File: src/rtl/buffer.sv
// buffer: single-clock FIFO staging words between DMA source-read and destination-write phases
module buffer #(
    parameter int DATA_WIDTH = 32,
    parameter int DEPTH      = 16
) (
    input  logic                  clk,
    input  logic                  rst,
    input  logic                  i_rd0_wr1,
    input  logic                  i_valid,
    input  logic [DATA_WIDTH-1:0] i_data,
    output logic [DATA_WIDTH-1:0] o_data,
    output logic                  o_valid
);
    localparam int AW = $clog2(DEPTH) < 1 ? 1 : $clog2(DEPTH);
    localparam int CW = $clog2(DEPTH + 1);
    logic [DATA_WIDTH-1:0] mem [DEPTH];
    logic [AW-1:0] wr_ptr, rd_ptr, wr_nxt, rd_nxt;
    logic [CW-1:0] count;
    logic empty, full, do_wr, do_rd;
    // request decode and explicit-compare pointer wrap so any DEPTH works
    always_comb begin
        empty  = count == '0;
        full   = count == CW'(DEPTH);
        do_wr  = i_valid && i_rd0_wr1 && !full;
        do_rd  = i_valid && !i_rd0_wr1 && !empty;
        wr_nxt = wr_ptr == AW'(DEPTH - 1) ? '0 : wr_ptr + AW'(1);
        rd_nxt = rd_ptr == AW'(DEPTH - 1) ? '0 : rd_ptr + AW'(1);
    end
    // storage array; contents are not cleared on reset
    always_ff @(posedge clk) begin
        if (do_wr && !rst) mem[wr_ptr] <= i_data;
    end
    // pointers, occupancy and registered read port with one-cycle valid pulse
    always_ff @(posedge clk) begin
        if (rst) begin
            wr_ptr  <= '0;
            rd_ptr  <= '0;
            count   <= '0;
            o_valid <= 1'b0;
            o_data  <= '0;
        end else begin
            o_valid <= do_rd;
            if (do_wr) wr_ptr <= wr_nxt;
            if (do_rd) begin
                rd_ptr <= rd_nxt;
                o_data <= mem[rd_ptr];
            end
            count <= do_wr ? count + CW'(1) : do_rd ? count - CW'(1) : count;
        end
    end
endmodule

File: config.mk
export PLATFORM = asap7
export DESIGN_NAME = buffer
export DESIGN_NICKNAME = d
export VERILOG_FILES = /design/src/rtl/buffer.sv
export SDC_FILE = /design/constraint.sdc
export NUM_CORES = 1
export LEC_CHECK = 0
export CAP_MARGIN = 30
export CORE_ASPECT_RATIO = 0.5
export CORE_MARGIN = 1
export CORE_UTILIZATION = 68
export CORNER = TC
export DETAILED_ROUTE_END_ITERATION = 6
export DONT_BUFFER_PORTS = 1
export GPL_ROUTABILITY_DRIVEN = 0
export HOLD_SLACK_MARGIN = 5.0
export PLACE_DENSITY = 0.91
export SYNTH_ARGS = -nofsm -noshare
export SYNTH_HDL_FRONTEND = slang
export SYNTH_SLANG_ARGS = --single-unit
export TNS_END_PERCENT = 100
File: constraint.sdc
# times in ps, capacitances in fF
create_clock -name clk -period 640 [get_ports clk]
set_input_delay 64 -clock clk [delete_from_list [all_inputs] [get_ports clk]]
set_output_delay 64 -clock clk [all_outputs]
set_load 3 [all_outputs]
File: asap7_excerpts/config.mk
# Some lines of asap7/config.mk
# A value set with ?= is a default, which the design's own settings replace.
export DONT_USE_CELLS          = *x1p*_ASAP7* *xp*_ASAP7*
export DONT_USE_CELLS          += SDF* ICG*
export PLACE_DENSITY ?= 0.60
export MIN_ROUTING_LAYER       ?= M2
export MIN_CLK_ROUTING_LAYER   ?= M4
export MAX_ROUTING_LAYER       ?= M7
File: asap7_excerpts/tech.lef
# Some lines of asap7/lef/asap7_tech_1x_201209.lef
LAYER M1
  TYPE ROUTING ;
  DIRECTION VERTICAL ;
  PITCH 0.036 ;
  WIDTH 0.018 ;
END M1
LAYER M2
  TYPE ROUTING ;
  DIRECTION HORIZONTAL ;
  WIDTH 0.018 ;
  PITCH 0.045 0.036 ;
END M2
LAYER M3
  TYPE ROUTING ;
  DIRECTION VERTICAL ;
  PITCH 0.036 ;
  WIDTH 0.018 ;
END M3
LAYER M4
  TYPE ROUTING ;
  DIRECTION HORIZONTAL ;
  PITCH 0.048 ;
  WIDTH 0.024 ;
END M4
LAYER M5
  TYPE ROUTING ;
  DIRECTION VERTICAL ;
  PITCH 0.048 ;
  WIDTH 0.024 ;
END M5
LAYER M6
  TYPE ROUTING ;
  DIRECTION HORIZONTAL ;
  PITCH 0.064 ;
  WIDTH 0.032 ;
END M6
LAYER M7
  TYPE ROUTING ;
  DIRECTION VERTICAL ;
  PITCH 0.064 ;
  WIDTH 0.032 ;
  TYPE ROUTING ;
  DIRECTION VERTICAL ;
END M7
# Some lines of asap7/lef/asap7sc7p5t_28_R_1x_220121a.lef
SITE asap7sc7p5t
  CLASS CORE ;
  SIZE 0.054 BY 0.270 ;
END asap7sc7p5t
File: asap7_excerpts/setRC.tcl
# Some lines of asap7/setRC.tcl
# Resistance in kohm and capacitance in fF, per um of wire. Final timing uses extracted values instead.
set_layer_rc -layer M2 -resistance 4.62311E-02 -capacitance 1.84542E-01
set_layer_rc -layer M3 -resistance 3.63251E-02 -capacitance 1.53955E-01
set_layer_rc -layer M4 -resistance 2.03083E-02 -capacitance 1.89434E-01
set_layer_rc -layer M5 -resistance 1.93005E-02 -capacitance 1.71593E-01
set_layer_rc -layer M6 -resistance 1.18619E-02 -capacitance 1.76146E-01
set_layer_rc -layer M7 -resistance 1.25311E-02 -capacitance 1.47030E-01
set_wire_rc -signal -resistance 3.23151E-02 -capacitance 1.73323E-01
set_wire_rc -clock -resistance 5.13971E-02 -capacitance 1.44549E-01
File: asap7_excerpts/cells.lib
/* Parts of the Liberty data used for synthesis and timing (excerpt, values as in the source). It
   holds, for a selection of cell families, the type with the most total area after synthesis (run
   1). It also covers part of the worst setup path after layout (run 1). Some of that path's arcs
   have their delay table, with only the index points near the path's slews and loads. Where several
   tables fit an arc's edges, the slowest sets its delay; tables that set no delay on this path are
   left out. The other tables are samples, cut to their first index points. Units and nominal
   conditions, the same in each file, are given once. Other cells, attributes and tables are
   omitted. */
/* asap7/lib/NLDM/asap7sc7p5t_AO_RVT_TT_nldm_211120.lib.gz */
library (asap7sc7p5t_AO_RVT_TT_nldm_211120) {
  delay_model : table_lookup;
  capacitive_load_unit (1,ff);
  leakage_power_unit : "1pW";
  time_unit : "1ps";
  voltage_unit : "1V";
  nom_temperature : 25;
  nom_voltage : 0.7;
  operating_conditions (PVT_0P7V_25C) {
    process : 1;
    temperature : 25;
    voltage : 0.7;
  }
  lu_table_template (delay_template_7x7_x1) {
    variable_1 : input_net_transition;
    variable_2 : total_output_net_capacitance;
  }
  cell (AO21x2_ASAP7_75t_R) {
    area : 0.10206;
    pin (Y) {
      direction : output;
      function : "(A1 * A2) + (B)";
      timing () {
        related_pin : "B";
        timing_sense : positive_unate;
        timing_type : combinational;
        when : "(!A1 * A2)";
        cell_rise (delay_template_7x7_x1) {
          index_1 ("20, 40");
          index_2 ("1.44, 2.88");
          values ( \
            "20.6927, 23.9607", \
            "25.7721, 29.0122" \
          );
        }
      }
    }
    pin (A1) {
      direction : input;
      capacitance : 0.556339;
      rise_capacitance : 0.556339;
      fall_capacitance : 0.548766;
    }
    pin (A2) {
      direction : input;
      capacitance : 0.5718;
      rise_capacitance : 0.5718;
      fall_capacitance : 0.571398;
    }
    pin (B) {
      direction : input;
      capacitance : 0.572446;
      rise_capacitance : 0.565206;
      fall_capacitance : 0.572446;
    }
  }
}
/* asap7/lib/NLDM/asap7sc7p5t_INVBUF_RVT_TT_nldm_220122.lib.gz */
library (asap7sc7p5t_INVBUF_RVT_TT_nldm_211120) {
  lu_table_template (delay_template_7x7_x1) {
    variable_1 : input_net_transition;
    variable_2 : total_output_net_capacitance;
  }
  cell (BUFx2_ASAP7_75t_R) {
    area : 0.0729;
    leakage_power () {
      value : 136.426;
    }
    pin (Y) {
      direction : output;
      function : "A";
    }
    pin (A) {
      direction : input;
      capacitance : 0.534279;
      rise_capacitance : 0.534279;
      fall_capacitance : 0.53423;
    }
  }
  cell (BUFx6f_ASAP7_75t_R) {
    area : 0.1458;
    pin (Y) {
      direction : output;
      function : "A";
      timing () {
        related_pin : "A";
        timing_sense : positive_unate;
        timing_type : combinational;
        cell_fall (delay_template_7x7_x1) {
          index_1 ("80, 160, 320");
          index_2 ("23.04, 46.08, 92.16");
          values ( \
            "49.1103, 61.9839, 87.2891", \
            "61.3466, 74.2953, 99.6163", \
            "78.3292, 91.6669, 116.761" \
          );
        }
      }
    }
    pin (A) {
      direction : input;
      capacitance : 1.20287;
      rise_capacitance : 1.20169;
      fall_capacitance : 1.20287;
    }
  }
  cell (INVx1_ASAP7_75t_R) {
    area : 0.04374;
    leakage_power () {
      value : 51.1588;
    }
    pin (Y) {
      direction : output;
      function : "!A";
    }
    pin (A) {
      direction : input;
      capacitance : 0.619928;
      rise_capacitance : 0.619928;
      fall_capacitance : 0.619647;
    }
  }
}
/* asap7/lib/NLDM/asap7sc7p5t_OA_RVT_TT_nldm_211120.lib.gz */
library (asap7sc7p5t_OA_RVT_TT_nldm_211120) {
  cell (OA211x2_ASAP7_75t_R) {
    area : 0.11664;
    leakage_power () {
      value : 158.446;
    }
    pin (Y) {
      direction : output;
      function : "(A1 * B * C) + (A2 * B * C)";
    }
    pin (A1) {
      direction : input;
      capacitance : 0.488092;
      rise_capacitance : 0.483123;
      fall_capacitance : 0.488092;
    }
    pin (A2) {
      direction : input;
      capacitance : 0.516908;
      rise_capacitance : 0.516651;
      fall_capacitance : 0.516908;
    }
    pin (B) {
      direction : input;
      capacitance : 0.393812;
      rise_capacitance : 0.393812;
      fall_capacitance : 0.387549;
    }
    pin (C) {
      direction : input;
      capacitance : 0.404454;
      rise_capacitance : 0.404454;
      fall_capacitance : 0.395856;
    }
  }
}
/* asap7/lib/NLDM/asap7sc7p5t_SEQ_RVT_TT_nldm_220123.lib */
library (asap7sc7p5t_SEQ_RVT_TT_nldm_220123) {
  lu_table_template (delay_template_7x7) {
    variable_1 : input_net_transition;
    variable_2 : total_output_net_capacitance;
  }
  power_lut_template (passive_power_template_7x1) {
    variable_1 : input_transition_time;
  }
  cell (DFFHQNx1_ASAP7_75t_R) {
    area : 0.2916;
    leakage_power () {
      value : 229.737;
    }
    pin (QN) {
      direction : output;
      function : "IQN";
      timing () {
        related_pin : "CLK";
        timing_sense : non_unate;
        timing_type : rising_edge;
        cell_rise (delay_template_7x7) {
          index_1 ("10, 20, 40");
          index_2 ("5.76, 11.52");
          values ( \
            "74.7336, 98.3684", \
            "77.9935, 101.628", \
            "83.3979, 107.046" \
          );
        }
      }
    }
    pin (CLK) {
      direction : input;
      capacitance : 0.474736;
      rise_capacitance : 0.474467;
      fall_capacitance : 0.474736;
      internal_power () {
        when : "(!D * !QN)";
        fall_power (passive_power_template_7x1) {
          index_1 ("5, 10");
          values ( \
            "0.573837, 0.570405" \
          );
        }
      }
    }
    pin (D) {
      direction : input;
      capacitance : 0.558822;
      rise_capacitance : 0.558822;
      fall_capacitance : 0.555706;
    }
    ff (IQN,IQNN) {
      clocked_on : "CLK";
      next_state : "!D";
    }
  }
}
/* asap7/lib/NLDM/asap7sc7p5t_SIMPLE_RVT_TT_nldm_211120.lib.gz */
library (asap7sc7p5t_SIMPLE_RVT_TT_nldm_211120) {
  lu_table_template (delay_template_7x7_x1) {
    variable_1 : input_net_transition;
    variable_2 : total_output_net_capacitance;
  }
  cell (AND4x2_ASAP7_75t_R) {
    area : 0.11664;
    pin (Y) {
      direction : output;
      function : "(A * B * C * D)";
      timing () {
        related_pin : "A";
        timing_sense : positive_unate;
        timing_type : combinational;
        cell_rise (delay_template_7x7_x1) {
          index_1 ("40, 80, 160");
          index_2 ("2.88, 5.76");
          values ( \
            "46.9299, 54.574", \
            "55.9796, 63.7898", \
            "69.2081, 76.9927" \
          );
        }
      }
    }
    pin (A) {
      direction : input;
      capacitance : 0.594102;
      rise_capacitance : 0.593134;
      fall_capacitance : 0.594102;
    }
    pin (B) {
      direction : input;
      capacitance : 0.551155;
      rise_capacitance : 0.551155;
      fall_capacitance : 0.540222;
    }
    pin (C) {
      direction : input;
      capacitance : 0.548683;
      rise_capacitance : 0.548683;
      fall_capacitance : 0.536434;
    }
    pin (D) {
      direction : input;
      capacitance : 0.565816;
      rise_capacitance : 0.565816;
      fall_capacitance : 0.553128;
    }
  }
  cell (AND5x1_ASAP7_75t_R) {
    area : 0.11664;
    pin (Y) {
      direction : output;
      function : "(A * B * C * D * E)";
      timing () {
        related_pin : "E";
        timing_sense : positive_unate;
        timing_type : combinational;
        cell_fall (delay_template_7x7_x1) {
          index_1 ("40, 80, 160");
          index_2 ("5.76, 11.52, 23.04");
          values ( \
            "52.0948, 71.025, 108.492", \
            "63.3427, 82.2868, 119.781", \
            "79.0176, 98.0081, 135.613" \
          );
        }
      }
    }
    pin (A) {
      direction : input;
      capacitance : 0.515454;
      rise_capacitance : 0.513543;
      fall_capacitance : 0.515454;
    }
    pin (B) {
      direction : input;
      capacitance : 0.467662;
      rise_capacitance : 0.467662;
      fall_capacitance : 0.45698;
    }
    pin (C) {
      direction : input;
      capacitance : 0.466734;
      rise_capacitance : 0.466734;
      fall_capacitance : 0.454886;
    }
    pin (D) {
      direction : input;
      capacitance : 0.468173;
      rise_capacitance : 0.468173;
      fall_capacitance : 0.455267;
    }
    pin (E) {
      direction : input;
      capacitance : 0.505024;
      rise_capacitance : 0.505024;
      fall_capacitance : 0.491115;
    }
  }
  cell (NAND2x1_ASAP7_75t_R) {
    area : 0.08748;
    leakage_power () {
      value : 91.2355;
    }
    pin (Y) {
      direction : output;
      function : "(!A) + (!B)";
    }
    pin (A) {
      direction : input;
      capacitance : 0.990183;
      rise_capacitance : 0.990183;
      fall_capacitance : 0.953971;
    }
    pin (B) {
      direction : input;
      capacitance : 0.990331;
      rise_capacitance : 0.988843;
      fall_capacitance : 0.990331;
    }
  }
  cell (NOR2x1_ASAP7_75t_R) {
    area : 0.08748;
    pin (Y) {
      direction : output;
      function : "(!A * !B)";
      timing () {
        related_pin : "B";
        timing_sense : negative_unate;
        timing_type : combinational;
        cell_rise (delay_template_7x7_x1) {
          index_1 ("40, 80, 160, 320");
          index_2 ("0.72, 1.44, 2.88");
          values ( \
            "15.6756, 20.4139, 27.8606", \
            "19.9003, 26.358, 36.3008", \
            "25.2662, 33.8815, 47.4124", \
            "31.9081, 43.0836, 61.2083" \
          );
        }
      }
    }
    pin (A) {
      direction : input;
      capacitance : 1.00136;
      rise_capacitance : 0.963743;
      fall_capacitance : 1.00136;
    }
    pin (B) {
      direction : input;
      capacitance : 1.01718;
      rise_capacitance : 1.01718;
      fall_capacitance : 1.01471;
    }
  }
}
; The excerpt's cells in the synthesized netlist (run 1)
[synth_cells_by_type]
columns = lib_cell, count, total_area_um2
row1 = DFFHQNx1, 558, 162.713
row2 = NAND2x1, 659, 57.649
row3 = OA211x2, 291, 33.942
row4 = BUFx2, 190, 13.851
row5 = INVx1, 304, 13.297
row6 = NOR2x1, 122, 10.673
row7 = BUFx6f, 17, 2.479
row8 = AO21x2, 22, 2.245
row9 = AND5x1, 2, 0.233
row10 = AND4x2, 1, 0.117
row11 = other types (22), 748, 79.636
row12 = total, 2914, 376.835

; Cell delays on the worst setup path of the routed design (run 1)
; With extracted wires. A load is pins plus wire; the timer also models wire resistance, so a delay can differ from the table's value at that load.
[layout_path_start]
kind = flip-flop to flip-flop
launch_clk_at_ps = 98.4
[layout_arcs]
columns = lib_cell, pins, edges, wire_delay_in_ps, input_slew_ps, fanout, load_fF, cell_delay_ps, t_out_ps
row1 = DFFHQNx1, CLK->QN, rise->rise, 0.0, 19.2, 12, 9.70, 93.5, 191.9
row2 = AND4x2, A->Y, rise->rise, 1.0, 97.8, 5, 3.88, 61.5, 254.4
row3 = AOI211x1, A2->Y, rise->fall, 0.4, 29.9, 7, 4.48, 44.5, 299.3
row4 = AND5x1, E->Y, fall->fall, 0.1, 69.0, 21, 20.53, 105.2, 404.6
row5 = BUFx6f, A->Y, fall->fall, 3.2, 154.7, 44, 52.46, 68.3, 476.1
row6 = NOR2x1, B->Y, fall->rise, 19.1, 94.8, 1, 0.69, 20.6, 515.8
row7 = AO21x2, B->Y, rise->rise, 0.1, 26.2, 1, 0.64, 20.4, 536.3
[layout_path_end]
arrival_ps = 536.4
t_required_ps = 722.1
setup_slack_ps = 185.7

==> results.json, run 1 <==
{
  "synth_seq_cells": 558,
  "yosys_warnings": 1,
  "status": "complete, but fails checks",
  "avgViaCountPerCell": 8.362,
  "num_io_pins": 69,
  "nFillCells": 2513,
  "violations": "slew limit",
  "p_leak_uw": 0.3695,
  "hpwl_um": 4097,
  "grt_max_degree": 159,
  "final.setup.tns_ps": 0,
  "synth_area_sq_um": 376.8,
  "syn_nets": 2950,
  "start_kind": "register",
  "synth_area_leaders": "DFFHQNx1 (43%), NAND2x1 (15%), OA211x2 (9.0%)",
  "period_needed_ps": 454.3,
  "syn_inst": 2914,
  "ys_types": 32,
  "hold_viol_final": 0,
  "track_usage_pct": 12.90,
  "cp.arrival_ps": 536,
  "power_uw": 2381,
  "clk_pin_slew_ps": 26,
  "drv_cap": 0,
  "drt_wl_total_um": 7121,
  "via_count": 24270,
  "ir_drop_uv": 4742,
  "worst_slack_ps": 185.7,
  "synth_top_area_share_pct": 43.18,
  "synth_xor_xnor_area_share_pct": 0.3405,
  "finalCoreUtilization_pct": 68.47,
  "path_max_fanout": 44,
  "fp-row-count": 61,
  "crit_required_ps": 722,
  "min_from": "i_data[9]",
  "drive_gt1_share_pct": 30.18,
  "ant_nets": 0,
  "grt_pass1_wl_um": 11170,
  "cts_setup_buffers": 0,
  "start_util_pct": 68.78,
  "yosysSeqAreaShare_pct": 43.18,
  "htreeDepth": 1,
  "cts_buffers": 25,
  "relSlewSlack_pct": -15.55,
  "area_delta_synth_final_pct": -0.4490,
  "insertion_delay_ps": 100,
  "portBuffers": 0,
  "powerDensity_nw_per_um2": 6347,
  "yosys.area.top_type": "DFFHQNx1",
  "drc_errors": 0,
  "clock_path_buffers": 3,
  "mostFrequentLayoutCells": "NAND2x1 (659), DFFHQNx1 (555), INVx1 (304)",
  "tightest_slew_ps": 369.8,
  "place_area_sq_um": 361.2,
  "finClkSkew_ps": 10.61,
  "cts_tree": "built",
  "drtIter0Drc": 750,
  "dieArea_sq_um": 658.0,
  "worstSetupStartpoint": "count[0]$_SDFFE_PP0P_",
  "path_class": "reg -> reg",
  "finalCritPeriodShare_pct": 70.99,
  "n_antenna_cell": 0,
  "grt-ovfl-total": 0,
  "synth_fa_ha_area_share_pct": 0,
  "critical_path.endpoint_type": "register",
  "layout.nets": 2769,
  "clock-sinks": 558,
  "fmax_mhz": 2201,
  "r2r-start": "count[0]$_SDFFE_PP0P_",
  "hold_class": "in -> reg",
  "syn_area_per_cell_sq_um": 0.1293,
  "fp.coreArea_sq_um": 547.9,
  "maxSlewViolCount": 84,
  "dp_slack_ps": 200.1,
  "synth_comb_area_leader": "compound AO/OA/AOI/OAI gates",
  "finalInstanceArea_sq_um": 375.1,
  "die_w_um": 35.29,
  "clockRootBuffer": "BUFx8",
  "layout.cells.most_common": "NAND2x1",
  "synthSimpleGateAreaFrac_pct": 19.67,
  "rsz0062_at_grt": "false",
  "drt-wirelength-per-cell_um": 2.453,
  "grt_pass1_vias": 21800,
  "synth-compound-area-share_pct": 26.61,
  "first_pass_iters": 6,
  "die_height_um": 18.65,
  "setup_viol": 0
}
## power breakdown
group	internal, uW	leakage (uW)	switching, uW
registers	1180	0.121	74.1
logic	235	0.232	210
clock network	332	0.0163	349
total	1750	0.370	633
## layout make-up
type                    count  area, sq um  share of cell area, %
inverters                 305        13.37                  3.564
flip-flops and latches    558        162.8                  43.39
clock inverters             8       0.9769                 0.2604
repair buffers             82        8.019                  2.138
clock buffers              36        9.856                  2.627
well taps                 153        4.461                  1.189
multi-input cells        1761        175.7                  46.83
## critical path: stages, from the launching register on
cell and delay (ps):
DFFHQNx1 93, AND4x2 61, AOI211x1 44, AND5x1 105, BUFx6f 68, NOR2x1 21
AO21x2 20
## timing repair
item,in CTS,in global routing
hold buffers,37,5
resized for setup,0,0
endpoints found under the hold margin,517,10
## cell families after synthesis
family	Yosys count
flip-flops	558
buffers and inverters	595
AND/OR/NAND/NOR	839
AO/OA/AOI/OAI	914
XOR/XNOR	8
## layer usage
metal / global-route usage (%) / up-vias / routed length [um]
M6: 0 / 0 / 0
M3: 26.66 / 1754 / 3430
M1: - / 9259 / -
M7: 0 / - / 0
M2: 32.41 / 13110 / 2492
M5: 1.178 / 0 / 114
M4: 2.445 / 150 / 1084
## cell usage after synthesis
cell / instances
XOR2x2: 2
BUFx6f: 17
AOI211x1: 1
INVx1: 304
BUFx4f: 15
OR3x1: 9
NAND2x1: 659
AOI21x1: 2
AND4x2: 1
AND4x1: 4
OR4x1: 7
BUFx2: 190
AND2x2: 13
NAND2x2: 6
OAI22x1: 1
AND3x1: 8
OA33x2: 64
BUFx12f: 6
OAI21x1: 110
XNOR2x2: 6
OA21x2: 290
BUFx3: 62
DFFHQNx1: 558
AO21x1: 132
AND5x1: 2
OA211x2: 291
NOR2x1: 122
AO21x2: 22
AO211x2: 1
OR2x2: 4
INVx3: 1
OR5x1: 4
## flip-flops by register name, summed over array words and instances, names as in the netlist
name     cells
o_data      32
o_valid      1
wr_ptr       4
mem        512
count        5
rd_ptr       4
## stage by stage
step	instances	hold WS [ps]
finish	2903	8.551
floorplan	2914	50.05
detailed placement	2817	51.63
global route	2903	5.618
global placement	2815	51.22
CTS	2898	5.897
## worst paths after layout
path / to / slack (ps) / cells after the start
max: mem[6][29]$_DFFE_PP_ / 186 / 6
min: mem[9][9]$_DFFE_PP_ / 9 / 2
max reg2reg: mem[6][29]$_DFFE_PP_ / 186 / 6
min reg2reg: mem[6][25]$_DFFE_PP_ / 52 / 1
No activity file was read; power rests on OpenSTA's default activity.
==> run 2, diff against run 1 <==
--- a/config.mk
+++ b/config.mk
@@ -5,16 +5,17 @@
 export SDC_FILE = /design/constraint.sdc
 export NUM_CORES = 1
 export LEC_CHECK = 0
+export ABC_AREA = 1
 export CAP_MARGIN = 30
 export CORE_ASPECT_RATIO = 0.5
 export CORE_MARGIN = 1
-export CORE_UTILIZATION = 68
+export CORE_UTILIZATION = 57
 export CORNER = TC
 export DETAILED_ROUTE_END_ITERATION = 6
 export DONT_BUFFER_PORTS = 1
 export GPL_ROUTABILITY_DRIVEN = 0
 export HOLD_SLACK_MARGIN = 5.0
-export PLACE_DENSITY = 0.91
+export PLACE_DENSITY = 0.82
 export SYNTH_ARGS = -nofsm -noshare
 export SYNTH_HDL_FRONTEND = slang
 export SYNTH_SLANG_ARGS = --single-unit
==> constraint.sdc (replaced) <==
# times in ps, capacitances in fF
create_clock -name clk -period 400 [get_ports clk]
set_input_delay 40 -clock clk [delete_from_list [all_inputs] [get_ports clk]]
set_output_delay 40 -clock clk [all_outputs]
set_load 3 [all_outputs]
==> results.json, run 2 <==
{
  "syn_area_per_cell_sq_um": 0.1346,
  "area_delta_synth_final_pct": 4.331,
  "syn_nets": 2695,
  "synth_flop_cell": "DFFHQNx1",
  "yosysSeqAreaShare_pct": 45.47,
  "synth_top_area_share_pct": 45.47,
  "maxSlewViolCount": 0,
  "avgViaCountPerCell": 8.423,
  "clockRootBuffer": "BUFx8",
  "r2r-start": "count[0]$_SDFFE_PP0P_",
  "grt_pass1_wl_um": 11740,
  "worstSetupStartpoint": "count[0]$_SDFFE_PP0P_",
  "relSlewSlack_pct": 33.82,
  "regMostFlops": "mem",
  "synth_area_leaders": "DFFHQNx1 (45%), AO21x1 (19%), NOR2x1 (13%)",
  "yosys.area.top_type": "DFFHQNx1",
  "powerDensity_nw_per_um2": 10210,
  "yosys_warnings": 1,
  "wl_m2_um": 2817,
  "clock-sinks": 558,
  "ys_types": 26,
  "r2r-end": "mem[1][24]$_DFFE_PP_",
  "finalCritPeriodShare_pct": 97.93,
  "yosys-top-cells-count": "AO21x1 (777), DFFHQNx1 (558), NOR2x1 (544), OA21x2 (190), BUFx2 (148)",
  "ir_drop_uv": 4320,
  "drv_cap": 0,
  "path_max_fanout": 36,
  "hold_class": "in -> reg",
  "critical_path.endpoint_type": "register",
  "hold_viol_final": 0,
  "start_util_pct": 57.64,
  "setup_viol": 0,
  "worst_slack_ps": 8.286,
  "fp.coreArea_sq_um": 620.7,
  "first_pass_iters": 4,
  "synth_seq_cells": 558,
  "start_kind": "register",
  "path_class": "reg -> reg",
  "ys_async_sr_fraction_pct": 0,
  "final.setup.tns_ps": 0,
  "place_area_sq_um": 350.1,
  "synth_area_sq_um": 357.8,
  "drt-wirelength-per-cell_um": 2.715,
  "htreeDepth": 1,
  "layout.cells.most_common": "AO21x1",
  "stdcell_count": 2870,
  "finalInstanceArea_sq_um": 373.3,
  "crit_required_ps": 491,
  "layout.nets": 2725,
  "dp_slack_ps": 26.96,
  "drtIter0Drc": 584,
  "status": "finished, final reports clean",
  "drc_errors": 0,
  "reg.largest.list": "mem: 512 flops, o_data: 32 flops, count: 5 flops",
  "drt_wl_total_um": 7791,
  "insertion_delay_ps": 102,
  "yosysMostFrequentCell": "AO21x1",
  "syn_inst": 2659,
  "ff2ff_setup_slack_ps": 8,
  "mostFrequentLayoutCells": "AO21x1 (776), DFFHQNx1 (555), NOR2x1 (544)",
  "crit_end": "mem[1][24]$_DFFE_PP_",
  "m4_length_um": 1009,
  "fp-row-count": 65,
  "grt-ovfl-total": 0,
  "cts_tree": "built",
  "cts_buffers": 26,
  "track_usage_pct": 12.37,
  "hpwl_um": 4554,
  "nFillCells": 2976,
  "ff2ff_path_depth": 9,
  "tightest_slew_ps": 211.8,
  "place_inst": 2656,
  "ant_nets": 0,
  "via_count": 24170,
  "grt_pass1_vias": 21530,
  "clock_path_buffers": 3,
  "die_height_um": 19.72,
  "n_antenna_cell": 0,
  "drive_gt1_share_pct": 20.43,
  "rsz0062_at_grt": "false",
  "largest_reg_flops": 512,
  "portBuffers": 0,
  "dieArea_sq_um": 738.1,
  "period_needed_ps": 391.7,
  "die_w_um": 37.43,
  "grt_max_degree": 129,
  "cp.arrival_ps": 482,
  "finClkSkew_ps": 12.19,
  "p_leak_uw": 0.3517,
  "fmax_mhz": 2553,
  "wl_m3_um": 3801,
  "num_io_pins": 69,
  "clk_pin_slew_ps": 22
}
[run 2: metrics by stage]
stage	utilization (%)	hold slack, ps	power, uW
floorplan	-	48.20	2677
global placement	56.39	44.54	2716
detailed placement	56.39	44.58	2724
CTS	60.00	5.311	3811
global route	60.14	6.106	3886
finish	60.14	8.313	3811
[run 2: report_power, final]
part	internal (uW)	switching (uW)
clock network	529	560
logic	364	323
registers	1910	125
total	2800	1010
[run 2: how the worst min path moves through the flow]
stage,start,end,slack [ps],cells after the start
2_1_floorplan,i_data[23],mem[0][23]$_DFFE_PP_,48,1
3_3_place_gp,rst,rd_ptr[2]$_SDFFE_PP0P_,45,1
3_5_place_dp,rst,rd_ptr[2]$_SDFFE_PP0P_,45,1
4_1_cts,i_data[20],mem[12][20]$_DFFE_PP_,5,3
5_1_grt,i_data[0],mem[15][0]$_DFFE_PP_,6,4
6_report,i_data[0],mem[15][0]$_DFFE_PP_,8,4
[run 2: repair_timing]
item                       CTS  global route
hold endpoints to repair   524             8
hold buffers               158             4
resized for setup            0             1
setup buffers                0             6
setup endpoints to repair    0             6
[run 2: cell families (layout without fill, tap and decap cells)]
family / Yosys count / count (layout) / share of synthesized area, %
AOI/OAI and AO/OA: 1144 / 1144 / 31.09
adders and majority gates: 1 / 1 / 0.03667
xor gates and xnor gates: 5 / 5 / 0.2241
buffers and inverters: 293 / 341 / 6.715
DFF: 558 / 558 / 45.47
and+or+nand+nor: 658 / 658 / 16.46
[run 2: layout make-up]
| cell class | count | area [sq um] | area share (%) |
|---|---|---|---|
| clock inverters | 7 | 0.9040 | 0.2421 |
| clock buffers | 39 | 9.958 | 2.667 |
| inverters | 56 | 2.595 | 0.6952 |
| multi-input cells | 1808 | 171.1 | 45.83 |
| repair buffers | 239 | 21.23 | 5.686 |
| well taps | 163 | 4.753 | 1.273 |
| flip-flops and latches | 558 | 162.8 | 43.60 |
[run 2: critical path: stages (launching register included)]
cell and delay [ps]:
DFFHQNx1 72, NAND2x1 31, NOR2x2 17, AOI21x1 25
NAND2x1 19, OR3x1 60, NOR2x2 41, BUFx6f 42
NOR2x1 21, AO21x1 26
[run 2: metal layers]
| metal | part of all wire, % | GRT usage [%] | vias to the layer above |
|---|---|---|---|
| M7 | 0.026 | 0 | - |
| M6 | 0 | 0 | 2 |
| M5 | 2.1 | 1.539 | 4 |
| M4 | 13 | 1.557 | 135 |
| M3 | 49 | 26.03 | 1732 |
| M2 | 36 | 30.62 | 13220 |
| M1 | - | - | 9086 |
==> run 3, diff against run 2 <==
--- a/config.mk
+++ b/config.mk
@@ -5,17 +5,17 @@
 export SDC_FILE = /design/constraint.sdc
 export NUM_CORES = 1
 export LEC_CHECK = 0
-export ABC_AREA = 1
 export CAP_MARGIN = 30
 export CORE_ASPECT_RATIO = 0.5
 export CORE_MARGIN = 1
-export CORE_UTILIZATION = 57
+export CORE_UTILIZATION = 59
 export CORNER = TC
+export CTS_BUF_LIST = BUFx8_ASAP7_75t_R
 export DETAILED_ROUTE_END_ITERATION = 6
 export DONT_BUFFER_PORTS = 1
 export GPL_ROUTABILITY_DRIVEN = 0
 export HOLD_SLACK_MARGIN = 5.0
-export PLACE_DENSITY = 0.82
+export PLACE_DENSITY = 0.84
 export SYNTH_ARGS = -nofsm -noshare
 export SYNTH_HDL_FRONTEND = slang
 export SYNTH_SLANG_ARGS = --single-unit
==> results.json, run 3 (synthesis results as in run 1) <==
{
  "status": "complete, but fails checks",
  "violations": "setup timing",
  "period_needed_ps": 405.6,
  "clock_path_buffers": 3,
  "tightest_slew_ps": 284.6,
  "die_w_um": 37.74,
  "n_antenna_cell": 0,
  "cts_tree": "built",
  "die_height_um": 19.87,
  "setup_viol": 3,
  "start_kind": "register",
  "dieArea_sq_um": 749.9,
  "path_class": "reg -> reg",
  "grt_pass1_wl_um": 11260,
  "largest_reg_flops": 512,
  "avgViaCountPerCell": 8.068,
  "final.setup.tns_ps": -13.67,
  "place_area_sq_um": 364.5,
  "path_max_fanout": 125,
  "cts.repair.resized": 0,
  "maxSlewViolCount": 0,
  "first_pass_iters": 4,
  "m2_usage_pct": 27.32,
  "drc_errors": 0,
  "grt_pass1_vias": 22260,
  "area_delta_synth_final_pct": 2.720,
  "worst_slack_ps": -5.599,
  "htreeDepth": 2,
  "drt-wirelength-per-cell_um": 2.353,
  "layout.nets": 2895,
  "grt_use_m4_pct": 2.282,
  "start_util_pct": 60.16,
  "via_count": 24750,
  "finalInstanceArea_sq_um": 387.1,
  "stdcell_count": 3068,
  "finalCritPeriodShare_pct": 101.4,
  "drtIter0Drc": 749,
  "fp-row-count": 65,
  "drv_cap": 0,
  "hold_class": "in -> reg",
  "fp.coreArea_sq_um": 626.4,
  "ant_nets": 0,
  "reg.largest.list": "mem: 512 flops, o_data: 32 flops, count: 5 flops",
  "portBuffers": 0,
  "place_inst": 2853,
  "mostFrequentLayoutCells": "NAND2x1 (659), DFFHQNx1 (555), INVx1 (330)",
  "grt-ovfl-total": 0,
  "grt_max_degree": 126,
  "critical_path.endpoint_type": "register",
  "regMostFlops": "mem",
  "clk_pin_slew_ps": 16,
  "drt_wl_total_um": 7218,
  "rsz0062_at_grt": "false",
  "hold_depth": 3,
  "cts_setup_buffers": 0,
  "fmax_mhz": 2465,
  "cts_buffers": 58,
  "nFillCells": 2903,
  "dp_slack_ps": 56.88,
  "crit_required_ps": 481,
  "drive_gt1_share_pct": 33.01,
  "layout.cells.most_common": "NAND2x1",
  "p_leak_uw": 0.3851,
  "top_usage_layer": "M2",
  "hpwl_um": 4167,
  "insertion_delay_ps": 90,
  "track_usage_pct": 11.48,
  "powerDensity_nw_per_um2": 10280,
  "relSlewSlack_pct": 11.06,
  "hold_viol_final": 0,
  "m3_usage_pct": 23.93,
  "cp.arrival_ps": 487,
  "ff2ff_path_depth": 5,
  "clockRootBuffer": "BUFx8",
  "finClkSkew_ps": 6.413,
  "clock-sinks": 558,
  "num_io_pins": 69,
  "ir_drop_uv": 3617
}
==> run 3: cell types whose count changed in the layout (fill, tap and decap cells not counted), moves of 56 or more <==
cell	before	now
AO21x1	776	132
AOI21x1	70	2
OA33x2	0	64
OA211x2	35	291
OA21x2	190	290
BUFx8	3	75
INVx1	50	330
OAI21x1	28	110
BUFx2	165	109
NOR2x1	544	122
NAND2x1	22	659
==> run 3: path summary, 6_finish.rpt <==
path	from	to	slack [ps]
setup / recovery	rd_ptr[0]$_SDFFE_PP0P_	o_data[10]$_SDFFE_PP0P_	-6
hold / removal	i_data[26]	mem[0][26]$_DFFE_PP_	15
hold reg to reg	mem[6][12]$_DFFE_PP_	mem[6][12]$_DFFE_PP_	52
setup reg to reg	rd_ptr[0]$_SDFFE_PP0P_	o_data[10]$_SDFFE_PP0P_	-6
==> run 3: where the power goes <==
part	switching [uW]	internal (uW)	leakage, uW
registers	114	1900	0.121
logic	344	403	0.245
clock network	570	647	0.0190
==> run 3: repair_timing <==
item | 4_1_cts | 5_1_grt
hold endpoints to repair | 517 | 0
setup endpoints to repair | 0 | 0
hold buffers | 109 | 0
==> run 3: per-layer routing <==
| metal | routed length, um | vias to the layer above |
|---|---|---|
| M2 | 2639 | 13500 |
| M7 | 0 | - |
| M1 | - | 9540 |
| M4 | 903 | 182 |
| M5 | 190 | 2 |
| M3 | 3481 | 1534 |
| M6 | 3 | 0 |
==> run 3: metrics by stage <==
step / hold WS [ps] / total power, uW / utilization (%)
6_report: 14.54 / 3978 / 61.79
5_1_grt: 8.954 / 4070 / 61.79
4_1_cts: 8.032 / 3976 / 61.79
3_5_place_dp: 36.42 / 2757 / 58.19
3_3_place_gp: 36.34 / 2748 / 58.19
2_1_floorplan: 50.05 / 2730 / -
==> run 3: layout make-up <==
type                    count  area, sq um  area share, %
inverters                 305        13.37          3.454
flip-flops and latches    558        162.8          42.05
clock buffers              75        13.12          3.390
clock inverters            31        1.502         0.3880
well taps                 163        4.753          1.228
multi-input cells        1761        175.7          45.38
repair buffers            175        15.88          4.102
==> run 3: critical path, stage by stage, from the launching register on <==
cell and delay (ps):
DFFHQNx3 94, BUFx24 45, OA211x2 72, OA33x2 41
AO21x1 22, OA211x2 34
